## src/rtl/learn_pkg.sv

```systemverilog
// Shared types for the note-learning judge: FSM states, grade codes and points table.
package learn_pkg;

    typedef enum logic [1:0] {
        ST_IDLE,
        ST_NOTE,
        ST_GAP,
        ST_DONE
    } state_t;

    localparam logic [2:0] GRADE_S    = 3'd0;
    localparam logic [2:0] GRADE_A    = 3'd1;
    localparam logic [2:0] GRADE_B    = 3'd2;
    localparam logic [2:0] GRADE_C    = 3'd3;
    localparam logic [2:0] GRADE_MISS = 3'd4;

    function automatic logic [2:0] grade_points(input logic [2:0] g);
        case (g)
            GRADE_S: grade_points = 3'd4;
            GRADE_A: grade_points = 3'd3;
            GRADE_B: grade_points = 3'd2;
            GRADE_C: grade_points = 3'd1;
            default: grade_points = 3'd0;
        endcase
    endfunction

endpackage

```

## src/rtl/learn_tick_gen.sv

```systemverilog
// Free-running divider: one-cycle tick strobe every TICK_DIV clk cycles.
module learn_tick_gen #(
    parameter int TICK_DIV = 100000
) (
    input  logic clk,
    input  logic reset,
    output logic tick
);

    localparam int CW = (TICK_DIV > 1) ? $clog2(TICK_DIV) : 1;
    localparam logic [CW-1:0] LAST = CW'(TICK_DIV - 1);

    logic [CW-1:0] cnt_reg;

    always_ff @(posedge clk or posedge reset) begin
        if (reset)
            cnt_reg <= '0;
        else if (cnt_reg == LAST)
            cnt_reg <= '0;
        else
            cnt_reg <= cnt_reg + CW'(1);
    end

    assign tick = (cnt_reg == LAST);

endmodule

```

## src/rtl/learn_judge.sv

```systemverilog
// Timing judge for a play-along song: grades key presses against ROM notes.
// Optional LEARN_COMBO_EN adds a combo counter, combo bonus and combo output.
module learn_judge #(
    parameter int ADDR_W    = 5,
    parameter int NOTE_W    = 4,
    parameter int DUR_W     = 16,
    parameter int TICK_DIV  = 100000,
    parameter int GAP_TICKS = 200,
    parameter int SCORE_W   = 16
) (
    input  logic               clk,
    input  logic               reset,
    input  logic               start,
    input  logic [NOTE_W-1:0]  key_note,
    output logic [ADDR_W-1:0]  rom_addr,
    input  logic [NOTE_W-1:0]  rom_note,
    input  logic [DUR_W-1:0]   rom_dur,
    output logic [NOTE_W-1:0]  target_note,
    output logic               tone_en,
    output logic [2:0]         grade,
    output logic               grade_valid,
    output logic [SCORE_W-1:0] score,
    output logic [7:0]         miss_cnt,
`ifdef LEARN_COMBO_EN
    output logic [7:0]         combo,
`endif
    output logic               done
);
    import learn_pkg::*;

    localparam int GW = (GAP_TICKS > 0) ? $clog2(GAP_TICKS + 1) : 1;

    logic tick;

    learn_tick_gen #(.TICK_DIV(TICK_DIV)) u_tick (
        .clk   (clk),
        .reset (reset),
        .tick  (tick)
    );

    state_t             state_reg, state_next;
    logic [ADDR_W-1:0]  addr_reg, addr_next;
    logic [DUR_W-1:0]   elapsed_reg, elapsed_next;
    logic [GW-1:0]      gap_reg, gap_next;
    logic               hit_reg, hit_next;
    logic [SCORE_W-1:0] score_reg, score_next;
    logic [7:0]         miss_reg, miss_next;
    logic [2:0]         grade_reg, grade_next;
    logic               gv_reg, gv_next;
    logic [NOTE_W-1:0]  prev_key_reg;
`ifdef LEARN_COMBO_EN
    logic [7:0]         combo_reg, combo_next;
`endif

    // Grading arithmetic is done two bits wider so 4E and 3D cannot overflow.
    logic [DUR_W+1:0] e4, e2, d1, d3;
    logic [DUR_W-1:0] dur_eff;
    logic             press, win_end;
    logic [2:0]       hit_grade;

    assign e4        = {elapsed_reg, 2'b00};
    assign e2        = {1'b0, elapsed_reg, 1'b0};
    assign d1        = {2'b00, rom_dur};
    assign d3        = d1 + {1'b0, rom_dur, 1'b0};
    assign dur_eff   = (rom_dur == '0) ? DUR_W'(1) : rom_dur;
    assign win_end   = (elapsed_reg >= dur_eff);
    assign press     = (key_note != '0) && (key_note != prev_key_reg);
    assign hit_grade = (e4 < d1) ? GRADE_S :
                       (e2 < d1) ? GRADE_A :
                       (e4 < d3) ? GRADE_B : GRADE_C;

    logic             award, combo_clr;
    logic [2:0]       award_grade;
    logic [1:0]       miss_add;
    logic [3:0]       pts_total;
    logic [SCORE_W:0] score_sum;
    logic [8:0]       miss_sum;

    always_comb begin
        state_next   = state_reg;
        addr_next    = addr_reg;
        elapsed_next = elapsed_reg;
        gap_next     = gap_reg;
        hit_next     = hit_reg;
        score_next   = score_reg;
        miss_next    = miss_reg;
        grade_next   = grade_reg;
        gv_next      = 1'b0;
        award        = 1'b0;
        award_grade  = grade_reg;
        combo_clr    = 1'b0;
        miss_add     = 2'd0;
        pts_total    = 4'd0;
        score_sum    = '0;
        miss_sum     = '0;
`ifdef LEARN_COMBO_EN
        combo_next   = combo_reg;
`endif

        case (state_reg)
            ST_IDLE, ST_DONE: begin
                if (start) begin
                    state_next   = ST_NOTE;
                    addr_next    = '0;
                    score_next   = '0;
                    miss_next    = '0;
                    grade_next   = 3'd0;
                    elapsed_next = '0;
                    hit_next     = 1'b0;
`ifdef LEARN_COMBO_EN
                    combo_next   = '0;
`endif
                end
            end
            ST_NOTE: begin
                if (rom_note == '0) begin
                    state_next = ST_DONE;
                end else begin
                    if (tick)
                        elapsed_next = elapsed_reg + DUR_W'(1);
                    if (press && !hit_reg) begin
                        if (key_note == rom_note) begin
                            award       = 1'b1;
                            award_grade = hit_grade;
                            hit_next    = 1'b1;
                        end else begin
                            miss_add  = miss_add + 2'd1;
                            combo_clr = 1'b1;
                        end
                    end
                    // A matching press on the closing cycle wins over MISS.
                    if (win_end) begin
                        if (!hit_reg && !award) begin
                            grade_next = GRADE_MISS;
                            gv_next    = 1'b1;
                            miss_add   = miss_add + 2'd1;
                            combo_clr  = 1'b1;
                        end
                        state_next = ST_GAP;
                        gap_next   = '0;
                    end
                end
            end
            ST_GAP: begin
                if (press) begin
                    miss_add  = 2'd1;
                    combo_clr = 1'b1;
                end
                if (tick)
                    gap_next = gap_reg + GW'(1);
                if (gap_reg >= GW'(GAP_TICKS)) begin
                    if (addr_reg == '1) begin
                        state_next = ST_DONE;
                    end else begin
                        addr_next    = addr_reg + ADDR_W'(1);
                        state_next   = ST_NOTE;
                        elapsed_next = '0;
                        hit_next     = 1'b0;
                    end
                end
            end
            default: state_next = ST_IDLE;
        endcase

        if (award) begin
            pts_total = {1'b0, grade_points(award_grade)};
`ifdef LEARN_COMBO_EN
            if (combo_reg >= 8'd4)
                pts_total = pts_total + 4'd1;
            if (award_grade == GRADE_S || award_grade == GRADE_A)
                combo_next = (combo_reg == 8'hFF) ? combo_reg : combo_reg + 8'd1;
            else
                combo_next = '0;
`endif
            score_sum  = {1'b0, score_reg} + (SCORE_W+1)'(pts_total);
            score_next = score_sum[SCORE_W] ? '1 : score_sum[SCORE_W-1:0];
            grade_next = award_grade;
            gv_next    = 1'b1;
        end
`ifdef LEARN_COMBO_EN
        if (combo_clr)
            combo_next = '0;
`endif

        if (miss_add != 2'd0) begin
            miss_sum  = {1'b0, miss_reg} + 9'(miss_add);
            miss_next = miss_sum[8] ? 8'hFF : miss_sum[7:0];
        end
    end

    always_ff @(posedge clk or posedge reset) begin
        if (reset) begin
            state_reg    <= ST_IDLE;
            addr_reg     <= '0;
            elapsed_reg  <= '0;
            gap_reg      <= '0;
            hit_reg      <= 1'b0;
            score_reg    <= '0;
            miss_reg     <= '0;
            grade_reg    <= 3'd0;
            gv_reg       <= 1'b0;
            prev_key_reg <= '0;
`ifdef LEARN_COMBO_EN
            combo_reg    <= '0;
`endif
        end else begin
            state_reg    <= state_next;
            addr_reg     <= addr_next;
            elapsed_reg  <= elapsed_next;
            gap_reg      <= gap_next;
            hit_reg      <= hit_next;
            score_reg    <= score_next;
            miss_reg     <= miss_next;
            grade_reg    <= grade_next;
            gv_reg       <= gv_next;
            prev_key_reg <= key_note;
`ifdef LEARN_COMBO_EN
            combo_reg    <= combo_next;
`endif
        end
    end

    assign rom_addr    = addr_reg;
    assign target_note = (state_reg == ST_NOTE) ? rom_note : '0;
    assign tone_en     = (state_reg == ST_NOTE) && hit_reg;
    assign grade       = grade_reg;
    assign grade_valid = gv_reg;
    assign score       = score_reg;
    assign miss_cnt    = miss_reg;
    assign done        = (state_reg == ST_DONE);
`ifdef LEARN_COMBO_EN
    assign combo       = combo_reg;
`endif

endmodule

```

## config.mk

```make
export PLATFORM = asap7
export DESIGN_NAME = learn_judge
export DESIGN_NICKNAME = d
export VERILOG_FILES = /design/src/rtl/learn_pkg.sv /design/src/rtl/learn_tick_gen.sv /design/src/rtl/learn_judge.sv
export SDC_FILE = /design/constraint.sdc
export NUM_CORES = 1
export LEC_CHECK = 0
export ABC_CLOCK_PERIOD_IN_PS = 680
export BUFFER_PORTS_ARGS = -buffer_cell BUFx4_ASAP7_75t_R
export CAP_MARGIN = 20
export CORE_MARGIN = 1.5
export CORE_UTILIZATION = 61
export CORNER = BC
export DETAILED_ROUTE_END_ITERATION = 10
export GPL_TIMING_DRIVEN = 0
export PLACE_DENSITY = 0.9
export SLEW_MARGIN = 20
export SYNTH_ARGS = -nofsm -noshare
export SYNTH_HDL_FRONTEND = slang
export SYNTH_HIERARCHICAL = 1
export SYNTH_MINIMUM_KEEP_SIZE = 0
export SYNTH_SLANG_ARGS = --single-unit
```

## constraint.sdc

```tcl
# times in ps, capacitances in fF
create_clock -name clk -period 680 [get_ports clk]
set_clock_uncertainty 15 [all_clocks]
set_input_delay 102 -clock clk [delete_from_list [all_inputs] [get_ports clk]]
set_output_delay 102 -clock clk [all_outputs]
set_load 0.5 [all_outputs]
```

==> results of run 1 <==
==> logic make-up (layout without fill, tap and decap cells) <==
logic type	after synthesis	count (layout)	synth area share
flip-flops	81	81	0.2866
buffers and inverters	136	215	0.07635
AND/OR/NAND/NOR	287	287	0.2501
XOR/XNOR	64	64	0.09635
other	2	81	0.0008165
adder cells (fa/ha/maj)	17	17	0.02218
AO/OA/AOI/OAI	241	241	0.2676
==> per-stage QoR <==
| step | total power, mW | cells | setup slack, ps | util | hold WS (ps) |
|---|---|---|---|---|---|
| after floorplan | 0.3560 | 907 | 125.2 | - | 25.33 |
| after global placement | 0.4004 | 1064 | 79.87 | 0.6976 | 26.77 |
| after detailed placement | 0.4053 | 1066 | 75.73 | 0.7011 | 28.88 |
| after CTS | 0.5149 | 1082 | 124.4 | 0.7105 | 28.51 |
| after global routing | 0.5328 | 1082 | 111.7 | 0.7105 | 29.45 |
| final | 0.5160 | 1082 | 117.6 | 0.7105 | 28.14 |
==> report_power, final <==
group / total (mW) / leakage, nW / internal [mW] / switching [mW]
logic: 0.269 / 61.7 / 0.128 / 0.141
registers: 0.135 / 8.33 / 0.126 / 0.00987
clock network: 0.112 / 1.23 / 0.0487 / 0.0630
==> cell usage in the layout (no fill, tap or decap), types with 3 or more instances in the layout <==
cell type     n
XNOR2x1       4
AO22x1       14
OA222x2       5
BUFx6f        6
TIEHIx1      81
BUFx2        44
OA211x2      14
BUFx4        70
DFFASRHQNx1  81
OA21x2       38
AOI22x1       3
AOI211x1      7
OA22x2        8
AND5x1        4
INVx1        78
NOR2x1       24
NAND3x1       4
AOI21x1      15
XOR2x2       27
AO221x1      14
AO32x1        7
AND4x1       10
INVx3         3
NAND2x1      36
AND3x1       50
AND2x2       32
AO21x2        3
MAJx2        15
OAI21x1      39
AO211x2       3
OR5x1        12
OR2x2        31
OR3x1        47
OR4x1        29
BUFx3         7
AO222x2       3
XNOR2x2      33
NOR3x1        3
AO21x1       58
==> metal layers <==
layer,vias up,global-route usage
M1,3189,-
M2,4598,0.2258
M3,569,0.2061
M4,44,0.01541
M5,0,0.01686
M6,0,0
M7,-,0
==> worst max-delay path, cell delays in order <==
cell     delay (ps)
BUFx4            17
BUFx2            22
BUFx2            28
OR4x1            27
OR4x1            29
OAI21x1          10
AO222x2          18
AO222x2          19
AO221x1          18
AO21x1           21
NAND2x1          17
OA21x2           21
OA33x2           30
NOR2x1           16
FAx1             25
OR3x1            31
OR3x1            30
OR3x1            32
INVx1             9
AO21x1           16
OR2x2            17
AND3x1           19
==> cell type report <==
type	count	area [sq um]
fillers	893	49.63
clock inverters	4	0.3208
repair buffers	63	6.809
well taps	96	2.799
multi-input cells	609	68.16
clock buffers	12	1.298
tie cells	81	3.543
inverters	80	3.528
plain buffers	56	4.666
flip-flops and latches	81	30.71
==> synthesized netlist by cell type, types with 10 or more instances <==
cell         count
AND4x1          10
XOR2x2          27
DFFASRHQNx1     81
MAJx2           15
NAND2x1         36
AO21x1          58
AO221x1         14
BUFx2           42
XNOR2x2         33
AND2x2          32
AND3x1          50
OA21x2          38
AOI21x1         15
AO22x1          14
OR5x1           12
OR2x2           31
OAI21x1         39
OA211x2         14
OR4x1           29
OR3x1           47
NOR2x1          24
INVx1           79
==> worst paths after layout <==
path / slack, ps / start / endpoint / cells past startpoint
worst max-delay path: 118 / rom_dur[9] / miss_cnt[2] / 22
max in group asynchronous: 535 / reset / grade[1] / 3
min in group asynchronous: 58 / reset / prev_key_reg[3] / 2
worst min register to register: 28 / u_tick/cnt_reg[0] / u_tick/cnt_reg[0] / 0
worst max register to register: 185 / elapsed_reg[1] / miss_cnt[2] / 19
worst min-delay path: 28 / u_tick/cnt_reg[0] / u_tick/cnt_reg[0] / 0
==> key figures, run 1 <==
Final layout
  • Max FFs per register: 17
  • Ant diodes: 0
  • Design Area, Final: between 100 and 150 sq um
  • Total Nets Final: 1,010
  • Area Overhead vs Synth: 13.72%
  • Share of cells above drive strength 1: 0.3651

Routing
  • Via-to-Cell Ratio: 7.763
  • Vias: 8,400
  • Final ANT Viol Nets: 0
  • DRT M2 WL: 771 um
  • M3 wire len: about 1100 um
  • M4 wire length: between 200 and 250 um
  • Pre-antenna DRT Iters: 4
  • Wire per inst: 1.981 um
  • Top layer in use: M5
  • Drt initial violations: between 200 and 250
  • Drc violations: 0
  • DRT Wirelength: ~2100 um

Clock network
  • CTS tree: built
  • CTS Hold Bufs: 0
  • Setup Buffers After CTS: 0
  • H-Tree Level Count: 3
  • Root Driver: BUFx4
  • Clock Tree Buf Depth: 2
  • Total CTS buffers: 9
  • Clk pin slew, worst setup/hold paths: 19 ps
  • CTS sink count: 81
  • Clock Latency Late Sink: between 40 and 50 ps
  • Cts repair resizes: 0

STA
  • Endpoints failing hold: 0
  • Final period util: 0.8271
  • Setup_tns: 0 ps
  • Fin. max-slew vios: 0
  • Worst slew pin tran: 105.7 ps
  • Max-slew headroom at the worst pin: 0.6696
  • Fin crit period: 562.4 ps
  • F_max: approximately 1800 MHz
  • # setup viols final: 0
  • Unrepaired setup endpoints after global routing: false

GRT
  • Vias in the first global route: 7,471
  • Largest net degree at the start of global routing: 25
  • First-pass GRT wire length: ~3400 um
  • GRT Resource Usage Total: 0.09631
  • Grt ovf: 0

Power
  • Static Leak: 71.23 nW
  • Pwr per Cell Area: 4235 nW/um^2
  • Worst VDD drop: 1.881 mV

Logic synthesis
  • Most used DFF post-synth: DFFASRHQNx1
  • Synth async-reset ratio: 1.000
  • Syn_area_per_cell: 0.1294 sq um
  • Yosys warning count: 33
  • Synth unique cells: 50
  • Mapped Cells: 828
  • Post-synth top area share: 0.2866
  • Synth Register Bits: 81
  • Leading post-synthesis cells by cell area: DFFASRHQNx1, XNOR2x2, AO21x1
  • Cell taking the most area after synthesis: DFFASRHQNx1
  • Sequential share of the synthesized area: 0.2866
  • Post-Syn Area: between 100 and 150 sq um

Placed design
  • Routability cong.: 0.5922
  • PortBufs: 61
  • Cell area after placement: 120.2 sq um
  • Dpl hpwl: 1673 um

Floorplanning
  • Row Count: between 40 and 50
  • Initial Util: 0.6248
  • Die height: 16.25 um
  • IO Count: 66
  • Die width: ~16 um
  • Core area: 171.5 sq um
  • Die ar.: around 260 sq um

Setup path
  • Critical path type: in2reg
  • Worst Setup End Kind: flop
  • Worst Path Max Fanout: 10
  • WP data arrival: slightly below 600 ps
  • Startpoint Class: input port
  • Worst endpoint required time: 699 ps

Status
  • Outcome: complete, no violations

Flow run
  • Max cap viols: 0

Hold path
  • Min-delay worst type: reg2reg
Power figures use the tool's default switching activity.
==> run 2: changes to the inputs <==
ABC_AREA = 1   (was unset)
ABC_CLOCK_PERIOD_IN_PS = 555   (was 680)
CORE_UTILIZATION = 62   (was 61)
clock period = 555 ps   (was 680 ps; I/O delays follow)
==> run 2 against run 1 <==
Hold slack worse by 6.7 ps. Via count is 9.2% higher. Clock power is 27% higher. First-iteration DRC count down 31%. Global-route usage shrank 0.28 points. Synthesized cell count rose by 27%. Design area is 17% higher. Largest cell class unchanged. Highest routed layer unchanged.
==> key figures, run 2 <==
Power
  • Worst VDD drop: 2.551 mV (+36%)
  • Reg power frac: 0.242 (-0.020)
  • Switching Fraction: 0.4690 (+0.05524)
  • Pwr per Cell Area: 5505 nW/um^2 (+30%)
  • Internal Power: 0.4178 mW (+38%)
  • Static Leak: 84.48 nW (+19%)
  • NetSw: 0.3691 mW (+73%)
  • Clock power share: 0.180 (-0.037)
  • Combinational power share: 0.578 (+0.057)

Logic synthesis
  • Post-Syn Area: 128.6 sq um (+20%)
  • Count leader, synth: INVx1
  • Post-synth top area share: 0.2389 (-0.04775)
  • Cell taking the most area after synthesis: DFFASRHQNx1
  • Most frequent cells after synthesis: INVx1, NAND2x1, NOR2x1, OAI21x1, DFFASRHQNx1
  • Syn_area_per_cell: 0.1225 sq um (-5.3%)
  • Yosys warning count: 33 (unchanged)
  • Synth unique cells: 47 (-6.0%)
  • Synth async-reset ratio: 1.000 (unchanged)
  • Mapped Cells: 1,049 (+27%)
  • Leading post-synthesis cells by cell area: DFFASRHQNx1, OAI21x1, NAND2x1
  • Synth Register Bits: 81 (unchanged)
  • Most used DFF post-synth: DFFASRHQNx1
  • Sequential share of the synthesized area: 0.2389 (-0.04775)

Final layout
  • Total Nets Final: 1,225 (+21%)
  • Reg area: 30.71 sq um (unchanged)
  • Fill count: 1,080 (+21%)
  • Ant diodes: 0 (unchanged)
  • Area Overhead vs Synth: 11.21%
  • Max FFs per register: 17 (unchanged)
  • Commonest non-fill, non-tap cell in the layout: INVx1
  • Area taken by multi-input logic gates: 85.85 sq um (+26%)
  • Share of cells above drive strength 1: 0.2583 (-0.1068)
  • Commonest non-fill, non-tap cells in the layout: INVx1, NAND2x1, NOR2x1

Setup path
  • Worst Setup End Kind: flop
  • CP delay by family, top: simple AND/OR/NAND/NOR gates
  • Critical path type: in2reg
  • Slowest CP cell: AND5x1
  • Bufs and invs on worst path: 4 (unchanged)
  • Startpoint Class: input port
  • WP data arrival: 482 ps (-99 ps)
  • Worst Path Max Fanout: 10 (unchanged)
  • Most numerous cell on the critical path: NOR2x1
  • Worst endpoint required time: 574 ps (-124 ps)
  • Max incr delay on CP: 30 ps (-3 ps)
  • CP Cell Sequence: BUFx4 -> BUFx3 -> NOR2x1 -> AND5x1 -> AO22x1 -> AOI21x1 -> AO221x1 -> AO21x1 -> AO21x1 -> AND2x2 -> NOR2x1 -> NAND2x1 -> AOI21x1 -> OAI21x1 -> INVx1 -> FAx1 -> NOR2x1 -> AND2x2 -> NAND2x1 -> NOR2x1 -> AND3x1 -> INVx1 -> AO21x1 -> OAI21x1

Clock network
  • CTS Hold Bufs: 0 (unchanged)
  • CTS sink count: 81 (unchanged)
  • H-Tree Level Count: 3 (unchanged)
  • Clk pin slew, worst setup/hold paths: 19 ps (about the same)
  • Clock Tree Buf Depth: 2 (unchanged)
  • Setup Buffers After CTS: 0 (unchanged)
  • Cts repair resizes: 0 (unchanged)
  • CTS tree: built
  • Root Driver: BUFx4
  • Clock Latency Late Sink: 50 ps (about the same)
  • Total CTS buffers: 9 (unchanged)

Routing
  • M4 wire length: 193 um (-10%)
  • DRT M2 WL: 849 um (+10%)
  • M3 wire len: 1208 um (+7.6%)
  • Drt initial violations: 170 (-31%)
  • Drc violations: 0 (unchanged)
  • Vias: 9,176 (+9.2%)
  • Pre-antenna DRT Iters: 4 (unchanged)
  • Final ANT Viol Nets: 0 (unchanged)
  • DRT Wirelength: 2294 um (+7.0%)
  • Top layer in use: M5
  • Wire per inst: 1.759 um (-11%)
  • Via-to-Cell Ratio: 7.037 (-9.4%)

Placed design
  • Dpl hpwl: 1938 um (+16%)
  • Routability cong.: 0.5555 (-6.2%)
  • PortBufs: 55 (-9.8%)

STA
  • Worst hold margin: 21.42 ps (-6.724 ps)
  • F_max: 2159 MHz
  • Final period util: 0.8344
  • Fin crit period: 463.1 ps
  • Endpoints failing hold: 0 (unchanged)
  • Worst slew pin tran: 105.4 ps (-0.2885 ps)
  • Max-slew headroom at the worst pin: 0.6705 (+0.0009020)
  • Fin. max-slew vios: 0 (unchanged)
  • # setup viols final: 0 (unchanged)
  • Setup_tns: 0 ps (unchanged)
  • Unrepaired setup endpoints after global routing: false

Floorplanning
  • Row Count: 52 (+8.3%)
  • Core area: 201.7 sq um (+18%)
  • Die ar.: 302.7 sq um (+15%)
  • Die height: 17.40 um (+7.1%)
  • Die width: 17.40 um (+7.1%)
  • IO Count: 66 (unchanged)
  • Initial Util: 0.6374 (+0.01260)

GRT
  • First-pass GRT wire length: 3855 um (+12%)
  • GRT Resource Usage Total: 0.09348 (-0.002839)
  • Grt ovf: 0 (unchanged)
  • Largest net degree at the start of global routing: 33 (+32%)
  • Vias in the first global route: 8,510 (+14%)

Status
  • Outcome: complete, no violations

Hold path
  • Min-delay worst type: in2async

Flow run
  • Max cap viols: 0 (unchanged)
run 2: cell types whose count changed after synthesis, sizes merged, moves of 21 or more:
cell and change:
NOR2 +100, OR2 -30, AOI21 +54, OR4 -22, OAI21 +52, INV +88, XOR2 +21, NAND3 +26
NAND2 +83, OR3 -47
run 2: cell families after synthesis:
kind of cell,count (synthesis),synth area share
buf+inv,209,0.09266
simple gates,388,0.3092
compound gates,285,0.2542
xor+xnor,74,0.09312
flops,81,0.2389
fa+ha+maj,10,0.01134
other cells,2,0.0006805
run 2: area by class of cell:
class	instances	share of cell area
Multi-Input combinational cell	757	0.6005
Sequential cell	81	0.2148
Inverter	168	0.05344
Timing Repair Buffer	57	0.04375
Buffer	41	0.02998
Tie cell	81	0.02478
Tap cell	104	0.02121
Clock buffer	11	0.009281
Clock inverter	4	0.002244
run 2: power groups by stage:
| stage | Clock, mW | Sequential [mW] | Combinational, mW |
|---|---|---|---|
| CTS | 0.143 | 0.191 | 0.455 |
| global route | 0.148 | 0.192 | 0.475 |
| global placement | 0 | 0.195 | 0.448 |
| detailed placement | 0 | 0.195 | 0.454 |
| finish | 0.142 | 0.191 | 0.455 |
| floorplan | 0 | 0.193 | 0.378 |
run 2: worst paths after layout:
path	depth (start not counted)	to	slack [ps]	startpoint
setup reg to reg	22	miss_cnt[3]	109	elapsed_reg[1]
min in group clk	1	miss_cnt[6]	23	miss_cnt[6]
hold reg to reg	1	miss_cnt[6]	23	miss_cnt[6]
setup / recovery	24	miss_cnt[3]	92	rom_dur[7]
hold / removal	2	elapsed_reg[2]	21	reset
max in group asynchronous	4	miss_cnt[2]	437	reset
run 2: per-layer routing:
| metal | vias to the layer above | global-route usage |
|---|---|---|
| M7 | - | 0 |
| M6 | 0 | 0 |
| M3 | 460 | 0.1999 |
| M5 | 0 | 0.01533 |
| M1 | 3615 | - |
| M4 | 50 | 0.01848 |
| M2 | 5051 | 0.2169 |
run 2: stage by stage:
stage                       util  total power, mW  cells  instance area (sq um)  setup WS [ps]
after floorplan                -           0.5711   1128                  132.0          89.46
after global placement    0.6974           0.6425   1287                  140.7          46.09
after detailed placement  0.7007           0.6493   1289                  141.3          43.28
after CTS                 0.7089           0.7887   1304                  143.0          94.28
after global routing      0.7089           0.8158   1304                  143.0          78.59
final                     0.7089           0.7869   1304                  143.0          91.88
